`config.mk`:
```
export PLATFORM = ihp-sg13g2
export DESIGN_NAME = mem_responder
export DESIGN_NICKNAME = d
export VERILOG_FILES = /design/src/rtl/mem_responder.sv
export SDC_FILE = /design/constraint.sdc
export NUM_CORES = 1
export LEC_CHECK = 0
export BUFFER_PORTS_ARGS = -buffer_cell sg13g2_buf_2
export CORE_MARGIN = 20
export CORE_UTILIZATION = 40
export DETAILED_ROUTE_END_ITERATION = 6
export PLACE_DENSITY = 0.55
export SETUP_SLACK_MARGIN = 0.05
export SLEW_MARGIN = 25
export SYNTH_ARGS = -nofsm -noshare
export SYNTH_HDL_FRONTEND = slang
export SYNTH_SLANG_ARGS = --single-unit
```
`constraint.sdc`:
```
create_clock -name clock -period 1.75 [get_ports clock]
set_input_delay 0.175 -clock clock [delete_from_list [all_inputs] [get_ports clock]]
set_output_delay 0.175 -clock clock [all_outputs]
set_load 0.01 [all_outputs]
```
`src/rtl/mem_responder.sv`:
```
// -----------------------------------------------------------------------------
// mem_responder
//   Memory-side responder for the accumulator CPU bus. Answers rd/wr strobes
//   with registered read data and a write acknowledge. Program/data words live
//   in an internal 2^ADDR_W x DATA_W array that a side-band preload port can
//   fill while the CPU is idle. Optional read wait states (WAIT_CYCLES).
//
//   Optional feature macro: MEM_RESP_PARITY_EN
//     defined   : each word carries an even-parity bit; perr pulses on a
//                 parity mismatch, aligned with the new rdata.
//     undefined : no parity storage, perr tied to 0.
//
// Ports
//   clock        in   rising-edge clock
//   reset        in   asynchronous active-low reset
//   rd / wr      in   read / write strobes from the controller
//   addr         in   word address for the CPU access
//   wdata        in   CPU write data
//   pl_en        in   preload write enable (honoured only in IDLE, no strobe)
//   pl_addr      in   preload address
//   pl_data      in   preload data
//   rdata        out  registered read data
//   rdata_valid  out  rdata holds mem[addr] for the current read
//   busy         out  read wait states in progress
//   wr_ack       out  one-cycle pulse after a CPU write commits
//   err          out  one-cycle pulse on a protocol violation
//   perr         out  one-cycle pulse on a read parity mismatch
// -----------------------------------------------------------------------------
module mem_responder #(
  parameter int ADDR_W      = 5,
  parameter int DATA_W      = 8,
  parameter int WAIT_CYCLES = 0
) (
  input  logic              clock,
  input  logic              reset,
  input  logic              rd,
  input  logic              wr,
  input  logic [ADDR_W-1:0] addr,
  input  logic [DATA_W-1:0] wdata,
  input  logic              pl_en,
  input  logic [ADDR_W-1:0] pl_addr,
  input  logic [DATA_W-1:0] pl_data,
  output logic [DATA_W-1:0] rdata,
  output logic              rdata_valid,
  output logic              busy,
  output logic              wr_ack,
  output logic              err,
  output logic              perr
);

  localparam int DEPTH = 1 << ADDR_W;
`ifdef MEM_RESP_PARITY_EN
  localparam int MEM_W = DATA_W + 1;
`else
  localparam int MEM_W = DATA_W;
`endif
  // Counter preload; the WAIT state itself accounts for one cycle.
  localparam logic [3:0] WAIT_LOAD = (WAIT_CYCLES > 0) ? 4'(WAIT_CYCLES - 1) : 4'd0;

  typedef enum logic [1:0] {S_IDLE, S_WAIT, S_RDATA, S_WACK} state_e;

  state_e            state_q, state_d;
  logic [3:0]        cnt_q, cnt_d;
  logic [DATA_W-1:0] rdata_q, rdata_d;
  logic              rdata_valid_q, rdata_valid_d;
  logic              busy_q, busy_d;
  logic              wr_ack_q, wr_ack_d;
  logic              err_q, err_d;
  logic [MEM_W-1:0]  mem_q [DEPTH];

  logic              capture;
  logic              mem_we;
  logic [ADDR_W-1:0] mem_waddr;
  logic [DATA_W-1:0] wdata_sel;
  logic [MEM_W-1:0]  mem_wdata;
  logic [MEM_W-1:0]  rd_word;

  assign rd_word = mem_q[addr];

`ifdef MEM_RESP_PARITY_EN
  assign mem_wdata = {^wdata_sel, wdata_sel};
`else
  assign mem_wdata = wdata_sel;
`endif

  always_comb begin
    // NOTE: every signal gets a default first so no path can infer a latch.
    state_d   = state_q;
    cnt_d     = cnt_q;
    rdata_d   = rdata_q;
    wr_ack_d  = 1'b0;
    err_d     = 1'b0;
    capture   = 1'b0;
    mem_we    = 1'b0;
    mem_waddr = addr;
    wdata_sel = wdata;

    if (rd && wr) begin
      // Conflicting strobes win over everything: no write, back to IDLE.
      err_d   = 1'b1;
      state_d = S_IDLE;
    end else begin
      unique case (state_q)
        S_IDLE: begin
          if (wr) begin
            mem_we   = 1'b1;
            wr_ack_d = 1'b1;
            state_d  = S_WACK;
          end else if (rd) begin
            if (WAIT_CYCLES == 0) begin
              capture = 1'b1;
              state_d = S_RDATA;
            end else begin
              cnt_d   = WAIT_LOAD;
              state_d = S_WAIT;
            end
          end else if (pl_en) begin
            mem_we    = 1'b1;
            mem_waddr = pl_addr;
            wdata_sel = pl_data;
          end
        end
        S_WAIT: begin
          if (wr) begin
            err_d   = 1'b1;
            state_d = S_IDLE;
          end else if (!rd) begin
            state_d = S_IDLE;
          end else if (cnt_q == 4'd0) begin
            capture = 1'b1;
            state_d = S_RDATA;
          end else begin
            cnt_d = cnt_q - 4'd1;
          end
        end
        S_RDATA: begin
          if (wr) begin
            err_d   = 1'b1;
            state_d = S_IDLE;
          end else if (!rd) begin
            state_d = S_IDLE;
          end else begin
            // Re-read every cycle so an address change shows one cycle later.
            capture = 1'b1;
          end
        end
        S_WACK: begin
          // Held wr does not write again; wait for it to drop.
          if (!wr) state_d = S_IDLE;
        end
        default: state_d = S_IDLE;
      endcase
    end

    // Preload is only legal in IDLE with no strobe; otherwise it is dropped.
    if (pl_en && ((state_q != S_IDLE) || rd || wr)) err_d = 1'b1;

    if (capture) rdata_d = rd_word[DATA_W-1:0];

    rdata_valid_d = (state_d == S_RDATA);
    busy_d        = (state_d == S_WAIT);
  end

  always_ff @(posedge clock or negedge reset) begin
    if (!reset) begin
      state_q       <= S_IDLE;
      cnt_q         <= '0;
      rdata_q       <= '0;
      rdata_valid_q <= 1'b0;
      busy_q        <= 1'b0;
      wr_ack_q      <= 1'b0;
      err_q         <= 1'b0;
      // NOTE: the array is cleared on reset because every word must read as 0
      // afterwards; this keeps it in flops rather than a RAM macro.
      for (int i = 0; i < DEPTH; i++) mem_q[i] <= '0;
    end else begin
      // NOTE: non-blocking assignments so all state updates see pre-edge values.
      state_q       <= state_d;
      cnt_q         <= cnt_d;
      rdata_q       <= rdata_d;
      rdata_valid_q <= rdata_valid_d;
      busy_q        <= busy_d;
      wr_ack_q      <= wr_ack_d;
      err_q         <= err_d;
      if (mem_we) mem_q[mem_waddr] <= mem_wdata;
    end
  end

`ifdef MEM_RESP_PARITY_EN
  logic perr_q, perr_d;

  // Even parity: data bits plus stored parity bit must XOR to 0.
  always_comb begin
    perr_d = capture & (^rd_word);
  end

  always_ff @(posedge clock or negedge reset) begin
    if (!reset) perr_q <= 1'b0;
    else        perr_q <= perr_d;
  end

  assign perr = perr_q;
`else
  assign perr = 1'b0;
`endif

  assign rdata       = rdata_q;
  assign rdata_valid = rdata_valid_q;
  assign busy        = busy_q;
  assign wr_ack      = wr_ack_q;
  assign err         = err_q;

endmodule

```
==> results of run 1 <==
synthesized netlist by cell type:
cell      count  share of area, %
dfrbpq_1    274                53
mux2_1      265                19
o21ai_1     147               5.3
nand2b_1    121               4.3
buf_4        48               2.7
mux4_1       44               6.6
buf_2        37               1.3
buf_1        34              0.97
nor3_1       32               1.1
nand2_1      15              0.43
nor4_1       14              0.60
buf_8        13               1.2
nand3_1      13              0.46
a21oi_1      11              0.39
nor3_2       11              0.71
nor2b_1      10              0.36
nand4_1       9              0.39
nor2_1        9              0.26
inv_1         8              0.17
and2_1        4              0.14
nand3b_1      4              0.20
or2_1         3              0.11
a21o_1        2              0.10
a22oi_1       2             0.085
a221oi_1      1             0.057
inv_2         1             0.029
nand2_2       1             0.043
or4_1         1             0.057
tielo         1             0.029
power breakdown:
part / switching (W) / internal (W)
clock: 0.00190 / 0.00377
sequential: 0.000359 / 0.00994
combinational: 0.000769 / 0.00103
routing by layer:
layer | vias to the layer above | track usage [%] | part of all wire [%]
Metal1 | 4639 | - | -
Metal2 | 4253 | 16.8 | 49
Metal3 | 76 | 13.3 | 49
Metal4 | 0 | 0.111 | 1.4
Metal5 | - | 0 | 0
registers in the layout, summed over array words and instances (netlist names):
signal       cells
mem_q          256
rdata            8
rdata_valid      1
busy             1
cnt_q            4
err              1
state_q          2
wr_ack           1
cells by family (layout without fill, tap and decap cells):
| group | count (synthesis) | after routing | synth area share [%] |
|---|---|---|---|
| AOI/OAI and AO/OA | 163 | 163 | 5.89 |
| buffers and inverters | 141 | 317 | 6.45 |
| DFF | 274 | 274 | 52.9 |
| muxes | 309 | 309 | 25.5 |
| other | 1 | 1 | 0.0286 |
| and+or+nand+nor | 247 | 247 | 9.22 |
repair_timing:
action / in CTS / in global routing
setup endpoints to repair: 0 / 24
gates resized for setup: 0 / 3
hold buffers: 0 / 0
metrics by stage:
| stage | utilization, % | setup WS [ps] |
|---|---|---|
| after floorplan | - | 483 |
| after global placement | 42.1 | 104 |
| after detailed placement | 42.1 | 79.4 |
| after CTS | 45.5 | 111 |
| after global routing | 45.5 | 53.1 |
| final | 45.5 | 198 |
worst paths after layout:
| kind | startpoint | to | slack (ps) |
|---|---|---|---|
| worst max-delay path | state_q[1]$_DFF_PN0_ | mem_q[15]$_DFFE_PN0P_ | 200 |
| min in group asynchronous | reset | mem_q[17]$_DFFE_PN0P_ | 320 |
| worst min-delay path | wr | wr_ack$_DFF_PN0_ | 80 |
| worst min register to register | rdata[0]$_DFFE_PN0P_ | rdata[0]$_DFFE_PN0P_ | 280 |
| worst max register to register | state_q[1]$_DFF_PN0_ | mem_q[15]$_DFFE_PN0P_ | 200 |
| max in group asynchronous | reset | mem_q[144]$_DFFE_PN0P_ | 1020 |
cell type report:
cell class	count	area, um^2	share of cell area (%)
multi-input combinational	719	10300	36.7
inverter	9	50.8	0.181
sequential	274	13400	47.7
timing repair buffer	258	2240	7.97
clock buffer	50	2070	7.37
tie	1	7.26	0.0258
worst register-to-register path: stages (launching register included):
cell,delay (ps)
dfrbpq_1,240
nor3_2,120
and2_1,150
buf_2,220
mux2_1,350
buf_1,200
mux2_1,150
==> results.yml, run 1 <==
drt:
  totalWireLength_um: 48800
  antenna_left: 0
  wl_metal3_um: 24000
  drc: 0
  wl_metal4_um: 668
  wl_metal2_um: 24100
  vias_per_cell: 6.84
  wl_per_cell_um: 37.2
  drt-pass1-iter-count: 4
  vias: 8968
  drt_iter0_markers: 319
floorplanning:
  dieArea_mm2: 0.0852
  die_h_um: 292
  die_w_um: 292
  rows: 65
  taps: 0
  start_util_pct: 41.1
  io_pins: 44
  core_area_mm2: 0.0618
hold_path:
  holdPathStages: 2
  hold_path.class: "input port to flip-flop"
grt:
  overflow: 0
  grtUsageTotal_pct: 7.48
  grt_max_degree: 9
  grt_antenna_before_repair: 0
  grt_pass1_vias: 9767
  grt_pass1_wl_um: 72900
clocking:
  root_buffer: "buf_8"
  clkTransAtPathRegs_ps: 30
  htree_levels: 3
  clock_path_buffers: 3
  cts_buffers: 44
  post_cts.repair.setup_buffers: 0
  clock-sinks: 274
  worstSkewPairLatency_ps: 310
  cts_tree: "done"
logic_synthesis:
  ys_seq_area_share_pct: 52.9
  synth_cells: 1135
  syn_avg_cell_area_um2: 22.4
  syn_area_mm2: 0.0254
  synth_fp_nets: 1166
  ys_seq_elements: 274
  synthDistinctLibCells: 29
  synth_warnings: 1
critical_path:
  cp_common_cell: "mux2_1"
  cp_top_family: "multiplexers"
  path_cells: "nor3_2, and2_1, buf_2, mux2_1, buf_1, mux2_1"
  startpoint_type: "flip-flop"
  cpMaxStageDelayCell: "mux2_1"
  rr_worst_depth: 6
  cp.required_ps: 1940
  critical_path_class: "flip-flop to flip-flop"
  end_kind: "flip-flop"
  cp.arrival_ps: 1740
  slowest_delay_ps: 350
  cp.depth: 6
  worstPathMaxFanout: 8
  cp.buffers_inverters: 2
sta:
  hold_viol: 0
  fin_setup_tns_ps: 0
  slew_violations: 0
  finClkSkew_ps: 6.98
  whs_ps: 82.6
  setup_viol: 0
  fin_crit_sh_pct: 88.7
  period_needed_ps: 1550
  relSlewSlack_pct: 82.6
  rsz0062_at_grt: "false"
  worst_slew_pin_slew_ps: 436
  timing.fmax_mhz: 644
  drv_fanout: 0
status:
  status: "finished clean"
placed_design:
  io_buffers: 42
  placed_cells: 1261
  place_area_mm2: 0.0260
  hpwl_um: 35300
  place.gp.congestion: 0.482
job:
  maxCapViolations: 0
cells_and_area:
  drive_gt1_share_pct: 14.3
  layout_commonest_cell: "dfrbpq_1"
  layout_common_cells: "dfrbpq_1, mux2_1, o21ai_1"
  synthToLayoutAreaGrowth_pct: 10.8
  n_fill_cell: 3480
  stdcell_area_mm2: 0.0281
  instances_no_fill: 1311
  fin_nets: 1338
  n_antenna_cell: 0
pwr:
  p_leak_nw: 2300
  p_total_w: 0.0178
  p_per_area_mw_per_mm2: 632
  peakVddDrop_mv: 7.55
No activity file was read; power rests on OpenSTA's default activity.
==> run 2, diff against run 1 <==
--- a/config.mk
+++ b/config.mk
@@ -9,7 +9,8 @@
 export CORE_MARGIN = 20
 export CORE_UTILIZATION = 40
 export DETAILED_ROUTE_END_ITERATION = 6
-export PLACE_DENSITY = 0.55
+export PLACE_DENSITY_LB_ADDON = 0.25
+export REMOVE_ABC_BUFFERS = 1
 export SETUP_SLACK_MARGIN = 0.05
 export SLEW_MARGIN = 25
 export SYNTH_ARGS = -nofsm -noshare
==> run 2 against run 1 <==
Effect of this change: core utilization rose by 0.46 points; non-clock buffer count increased by 8; worst setup slack got worse by 2.4 ps; maximum frequency is 0.16% lower; flip-flop and latch count is the same; sequential power barely moved; routed wire length increased by 0.89%; clock-buffer cell count unchanged; cell count rose by 0.61%; critical endpoint is now mem_q[193]$_DFFE_PN0P_; highest routed layer unchanged.
==> results.yml, run 2 (synthesis results as in run 1) <==
critical_path:
  critical_path_class: "flip-flop to flip-flop"
  cp.arrival_ps: 1740
  end_kind: "flip-flop"
  worstSetupStartpoint: "state_q[1]$_DFF_PN0_"
  regToRegStartpoint: "state_q[1]$_DFF_PN0_"
  worstPathMaxFanout: 8
  startpoint_type: "flip-flop"
  cp.required_ps: 1940
sta:
  timing.fmax_mhz: 643
  worst_slew_pin_slew_ps: 327
  drv_fanout: 0
  relSlewSlack_pct: 86.9
  fin_setup_tns_ps: 0
  rsz0062_at_grt: "false"
  slew_violations: 0
  fin_crit_sh_pct: 88.8
  period_needed_ps: 1550
  worst_slack_ps: 195
  setup_viol: 0
  finClkSkew_ps: 5.00
  hold_viol: 0
drt:
  vias_per_cell: 6.91
  wl_per_cell_um: 37.3
  totalWireLength_um: 49200
  drt-pass1-iter-count: 4
  antenna_left: 0
  drt_iter0_markers: 403
  vias: 9113
  drc: 0
clocking:
  htree_levels: 3
  clock-sinks: 274
  cts_tree: "done"
  post_cts.repair.setup_buffers: 0
  clkTransAtPathRegs_ps: 30
  root_buffer: "buf_8"
  cts_buffers: 44
  clock_path_buffers: 3
  worstSkewPairLatency_ps: 310
grt:
  grt_pass1_wl_um: 73600
  grt_pass1_vias: 9814
  overflow: 0
  grt_max_degree: 9
  grt_antenna_before_repair: 0
  grtUsageTotal_pct: 7.58
cells_and_area:
  synthToLayoutAreaGrowth_pct: 11.9
  layout_commonest_cell: "dfrbpq_1"
  layout_common_cells: "dfrbpq_1, mux2_1, o21ai_1"
  drive_gt1_share_pct: 14.4
  top_register: "mem_q"
  instances_no_fill: 1319
  n_antenna_cell: 0
  stdcell_area_mm2: 0.0284
  fin_nets: 1346
  largest_register_ffs: 256
placed_design:
  place_area_mm2: 0.0263
  io_buffers: 42
  post-place-ws_ps: 25.5
  place.gp.congestion: 0.486
  placed_cells: 1269
  hpwl_um: 36400
pwr:
  peakVddDrop_mv: 8.48
  switching_power_w: 0.00304
  pwr-share-comb_pct: 10.4
  seq_power_share_pct: 57.9
  p_leak_nw: 2300
  p_int_w: 0.0148
  power.share.clock_pct: 31.7
  swShare_pct: 17.1
  p_per_area_mw_per_mm2: 627
floorplanning:
  die_h_um: 292
  io_pins: 44
  core_area_mm2: 0.0618
  dieArea_mm2: 0.0852
  start_util_pct: 41.1
  taps: 0
  rows: 65
  die_w_um: 292
hold_path:
  hold_path.class: "input port to flip-flop"
  worstHoldStart: "wr"
job:
  maxCapViolations: 0
status:
  status: "finished clean"
==> run 2: changes by cell type in the layout (fill, tap and decap cells not counted) <==
cell / delta
buf_8: +15
buf_2: -11
buf_1: +3
mux2_1: +3
mux2_2: -3
and2_1: -1
and2_2: +1
buf_4: +1
==> run 2: worst paths after layout <==
| check | slack [ps] | depth (start not counted) | end |
|---|---|---|---|
| worst max-delay path | 200 | 8 | mem_q[193]$_DFFE_PN0P_ |
| worst min-delay path | 80 | 2 | wr_ack$_DFF_PN0_ |
| worst max register to register | 200 | 8 | mem_q[193]$_DFFE_PN0P_ |
| worst min register to register | 280 | 2 | rdata[4]$_DFFE_PN0P_ |
| max in group asynchronous | 960 | 4 | mem_q[121]$_DFFE_PN0P_ |
| min in group asynchronous | 130 | 1 | cnt_q[2]$_DFFE_PN0P_ |
==> run 2: routing by layer <==
layer   wire (um)  GRT usage [%]  vias to the layer above  part of all wire, %
Metal1          -              -                     4668                    -
Metal2      25300           17.8                     4320                   51
Metal3      23300           13.0                      125                   47
Metal4        617         0.0455                        0                  1.3
Metal5          0              0                        -                    0
==> run 2: cell type report <==
class                      instances  area [um^2]
clock buffer                      50         2070
sequential                       274        13400
fill                            3434        33400
timing repair buffer             266         2530
multi-input combinational        719        10300
tie                                1         7.26
inverter                           9         50.8
==> run 2: power groups by stage <==
stage | registers, W | logic [W] | clock network, W
after global placement | 0.0104 | 0.00183 | 0
after detailed placement | 0.0104 | 0.00186 | 0
after floorplan | 0.0103 | 0.00115 | 0
after CTS | 0.0103 | 0.00186 | 0.00570
after global routing | 0.0104 | 0.00202 | 0.00592
final | 0.0103 | 0.00185 | 0.00565
==> run 2: timing repair <==
action	4_1_cts	5_1_grt
hold buffers	0	0
gates resized for setup	0	3
setup endpoints to repair	0	11
==> run 2: per-stage QoR <==
stage,utilization (%),hold WS [ps],total power [W]
global placement,42.6,272,0.0122
global route,46.0,52.1,0.0183
detailed placement,42.6,275,0.0122
finish,46.0,78.5,0.0178
CTS,46.0,46.2,0.0179
floorplan,-,262,0.0114
==> run 2: worst max-delay path: stages (launching register included) <==
cell and delay [ps]:
dfrbpq_1 260, nor3_2 80, buf_1 110, nand2_2 100, buf_1 170, nand4_1 140, a21oi_1 140, buf_1 220
mux2_1 200
==> run 3, diff against run 2 <==
--- a/config.mk
+++ b/config.mk
@@ -7,9 +7,10 @@
 export LEC_CHECK = 0
 export BUFFER_PORTS_ARGS = -buffer_cell sg13g2_buf_2
 export CORE_MARGIN = 20
-export CORE_UTILIZATION = 40
+export CORE_UTILIZATION = 60
+export CTS_BUF_LIST = sg13g2_buf_16
 export DETAILED_ROUTE_END_ITERATION = 6
-export PLACE_DENSITY_LB_ADDON = 0.25
+export PLACE_DENSITY = 0.8
 export REMOVE_ABC_BUFFERS = 1
 export SETUP_SLACK_MARGIN = 0.05
 export SLEW_MARGIN = 25
==> run 3 against run 2 <==
Effect of this change: worst setup slack worse by 67 ps; clock skew is 2.1 ps higher; global-route usage is 2.4 points higher; highest routed layer is now Metal5; first-iteration DRC count is 36% higher; largest cell class unchanged; clock power is 7.8% higher; non-clock buffer count is 23 lower; core utilization is 23 points higher; combinational power is 2% lower; clock-buffer cell count stayed put.
==> results.yml, run 3 (synthesis results as in run 1) <==
grt:
  overflow: 0
  grt_pass1_vias: 9552
  grt_pass1_wl_um: 70200
  grtUsageTotal_pct: 9.97
  grt_antenna_before_repair: 0
  grt_max_degree: 9
clocking:
  root_buffer: "buf_16"
  worstSkewPairLatency_ps: 260
  clkTransAtPathRegs_ps: 30
  post_cts.repair.setup_buffers: 0
  hold_buffers: 0
  clock_path_buffers: 3
  cts_buffers: 44
  htree_levels: 3
  clock-sinks: 274
  cts_tree: "done"
cells_and_area:
  largest_register_ffs: 256
  drive_gt1_share_pct: 13.7
  layout_commonest_cell: "dfrbpq_1"
  top_register: "mem_q"
  stdcell_area_mm2: 0.0282
  instances_no_fill: 1296
  layout_common_cells: "dfrbpq_1, mux2_1, o21ai_1"
  fin_nets: 1323
  synthToLayoutAreaGrowth_pct: 11.0
  n_antenna_cell: 0
  n_fill_cell: 1679
sta:
  hold_viol: 0
  period_needed_ps: 1620
  timing.fmax_mhz: 617
  slew_violations: 0
  finClkSkew_ps: 7.06
  setup_viol: 0
  fin_crit_sh_pct: 92.6
  relSlewSlack_pct: 83.9
  rsz0062_at_grt: "false"
  drv_fanout: 0
  worst_slew_pin_slew_ps: 404
placed_design:
  place_area_mm2: 0.0259
  hpwl_um: 33100
  placed_cells: 1246
  io_buffers: 42
  place.gp.congestion: 0.516
floorplanning:
  start_util_pct: 61.7
  taps: 0
  die_w_um: 246
  die_h_um: 246
  core_area_mm2: 0.0412
  io_pins: 44
  dieArea_mm2: 0.0604
  rows: 53
status:
  status: "finished clean"
critical_path:
  r2r_setup_slack_ps: 130
  worstPathMaxFanout: 8
  cp_top_family: "multiplexers"
  cp.required_ps: 1890
  path_cells: "nor3_2, and2_1, buf_2, mux2_2, buf_1, mux2_1"
  critical_path_class: "flip-flop to flip-flop"
  cp.buffers_inverters: 2
  cpMaxStageDelayCell: "mux2_2"
  startpoint_type: "flip-flop"
  slowest_delay_ps: 320
  cp.arrival_ps: 1760
  end_kind: "flip-flop"
drt:
  totalWireLength_um: 46200
  vias_per_cell: 7.19
  vias: 9313
  drt_iter0_markers: 549
  antenna_left: 0
  drt-pass1-iter-count: 5
  wl_per_cell_um: 35.6
  drc: 0
pwr:
  p_per_area_mw_per_mm2: 647
  p_leak_nw: 1050
  peakVddDrop_mv: 6.80
job:
  maxCapViolations: 0
hold_path:
  hold_path.class: "input port to flip-flop"
-- run 3: cell count changes in the layout (fill, tap and decap cells not counted) --
| cell | previous run | this run |
|---|---|---|
| and2_1 | 3 | 4 |
| and2_2 | 1 | 0 |
| buf_1 | 140 | 135 |
| buf_16 | 41 | 50 |
| buf_2 | 94 | 95 |
| buf_4 | 10 | 5 |
| buf_8 | 31 | 8 |
| mux2_1 | 265 | 258 |
| mux2_2 | 0 | 7 |
-- run 3: power by group --
group	internal [W]	total, W	switching (W)
clock network	0.00415	0.00609	0.00194
registers	0.00995	0.0103	0.000392
logic	0.00102	0.00181	0.000786
total	0.0151	0.0182	0.00312
-- run 3: area by class of cell --
class	count	area [um^2]	area share [%]
tie cells	1	7.26	0.0257
multi-input cells	719	10300	36.7
clock buffers	50	2270	8.05
flip-flops and latches	274	13400	47.6
inverters	9	50.8	0.180
repair buffers	243	2100	7.46
-- run 3: routing by layer --
layer | share of wire (%) | routed length [um] | track usage (%)
Metal5 | 0.032 | 15 | 0
Metal4 | 4.5 | 2090 | 0.216
Metal3 | 44 | 20100 | 15.6
Metal2 | 52 | 23900 | 25.1
-- run 3: path summary, 6_finish.rpt --
check	start	to	cells past startpoint
min reg2reg	rdata[0]$_DFFE_PN0P_	rdata[0]$_DFFE_PN0P_	2
min	wr	wr_ack$_DFF_PN0_	2
max	state_q[1]$_DFF_PN0_	mem_q[232]$_DFFE_PN0P_	6
max reg2reg	state_q[1]$_DFF_PN0_	mem_q[232]$_DFFE_PN0P_	6
min in group asynchronous	reset	mem_q[231]$_DFFE_PN0P_	2
max in group asynchronous	reset	mem_q[106]$_DFFE_PN0P_	4
-- run 3: per-stage QoR --
step                setup TNS, ps  util, %  setup slack, ps  total power, W  hold WS (ps)
global route                    0     68.5             42.9          0.0187           108
CTS                             0     68.4             72.7          0.0182          87.6
global placement                0     62.9              161          0.0121           271
finish                          0     68.5              129          0.0182           117
floorplan                    -602        -            -6.27          0.0114           262
detailed placement              0     62.9              101          0.0122           276
-- run 3: repair_timing --
action	4_1_cts	5_1_grt
gates resized for setup	0	8
endpoints found under the setup margin	0	121
endpoints found under the hold margin	0	0
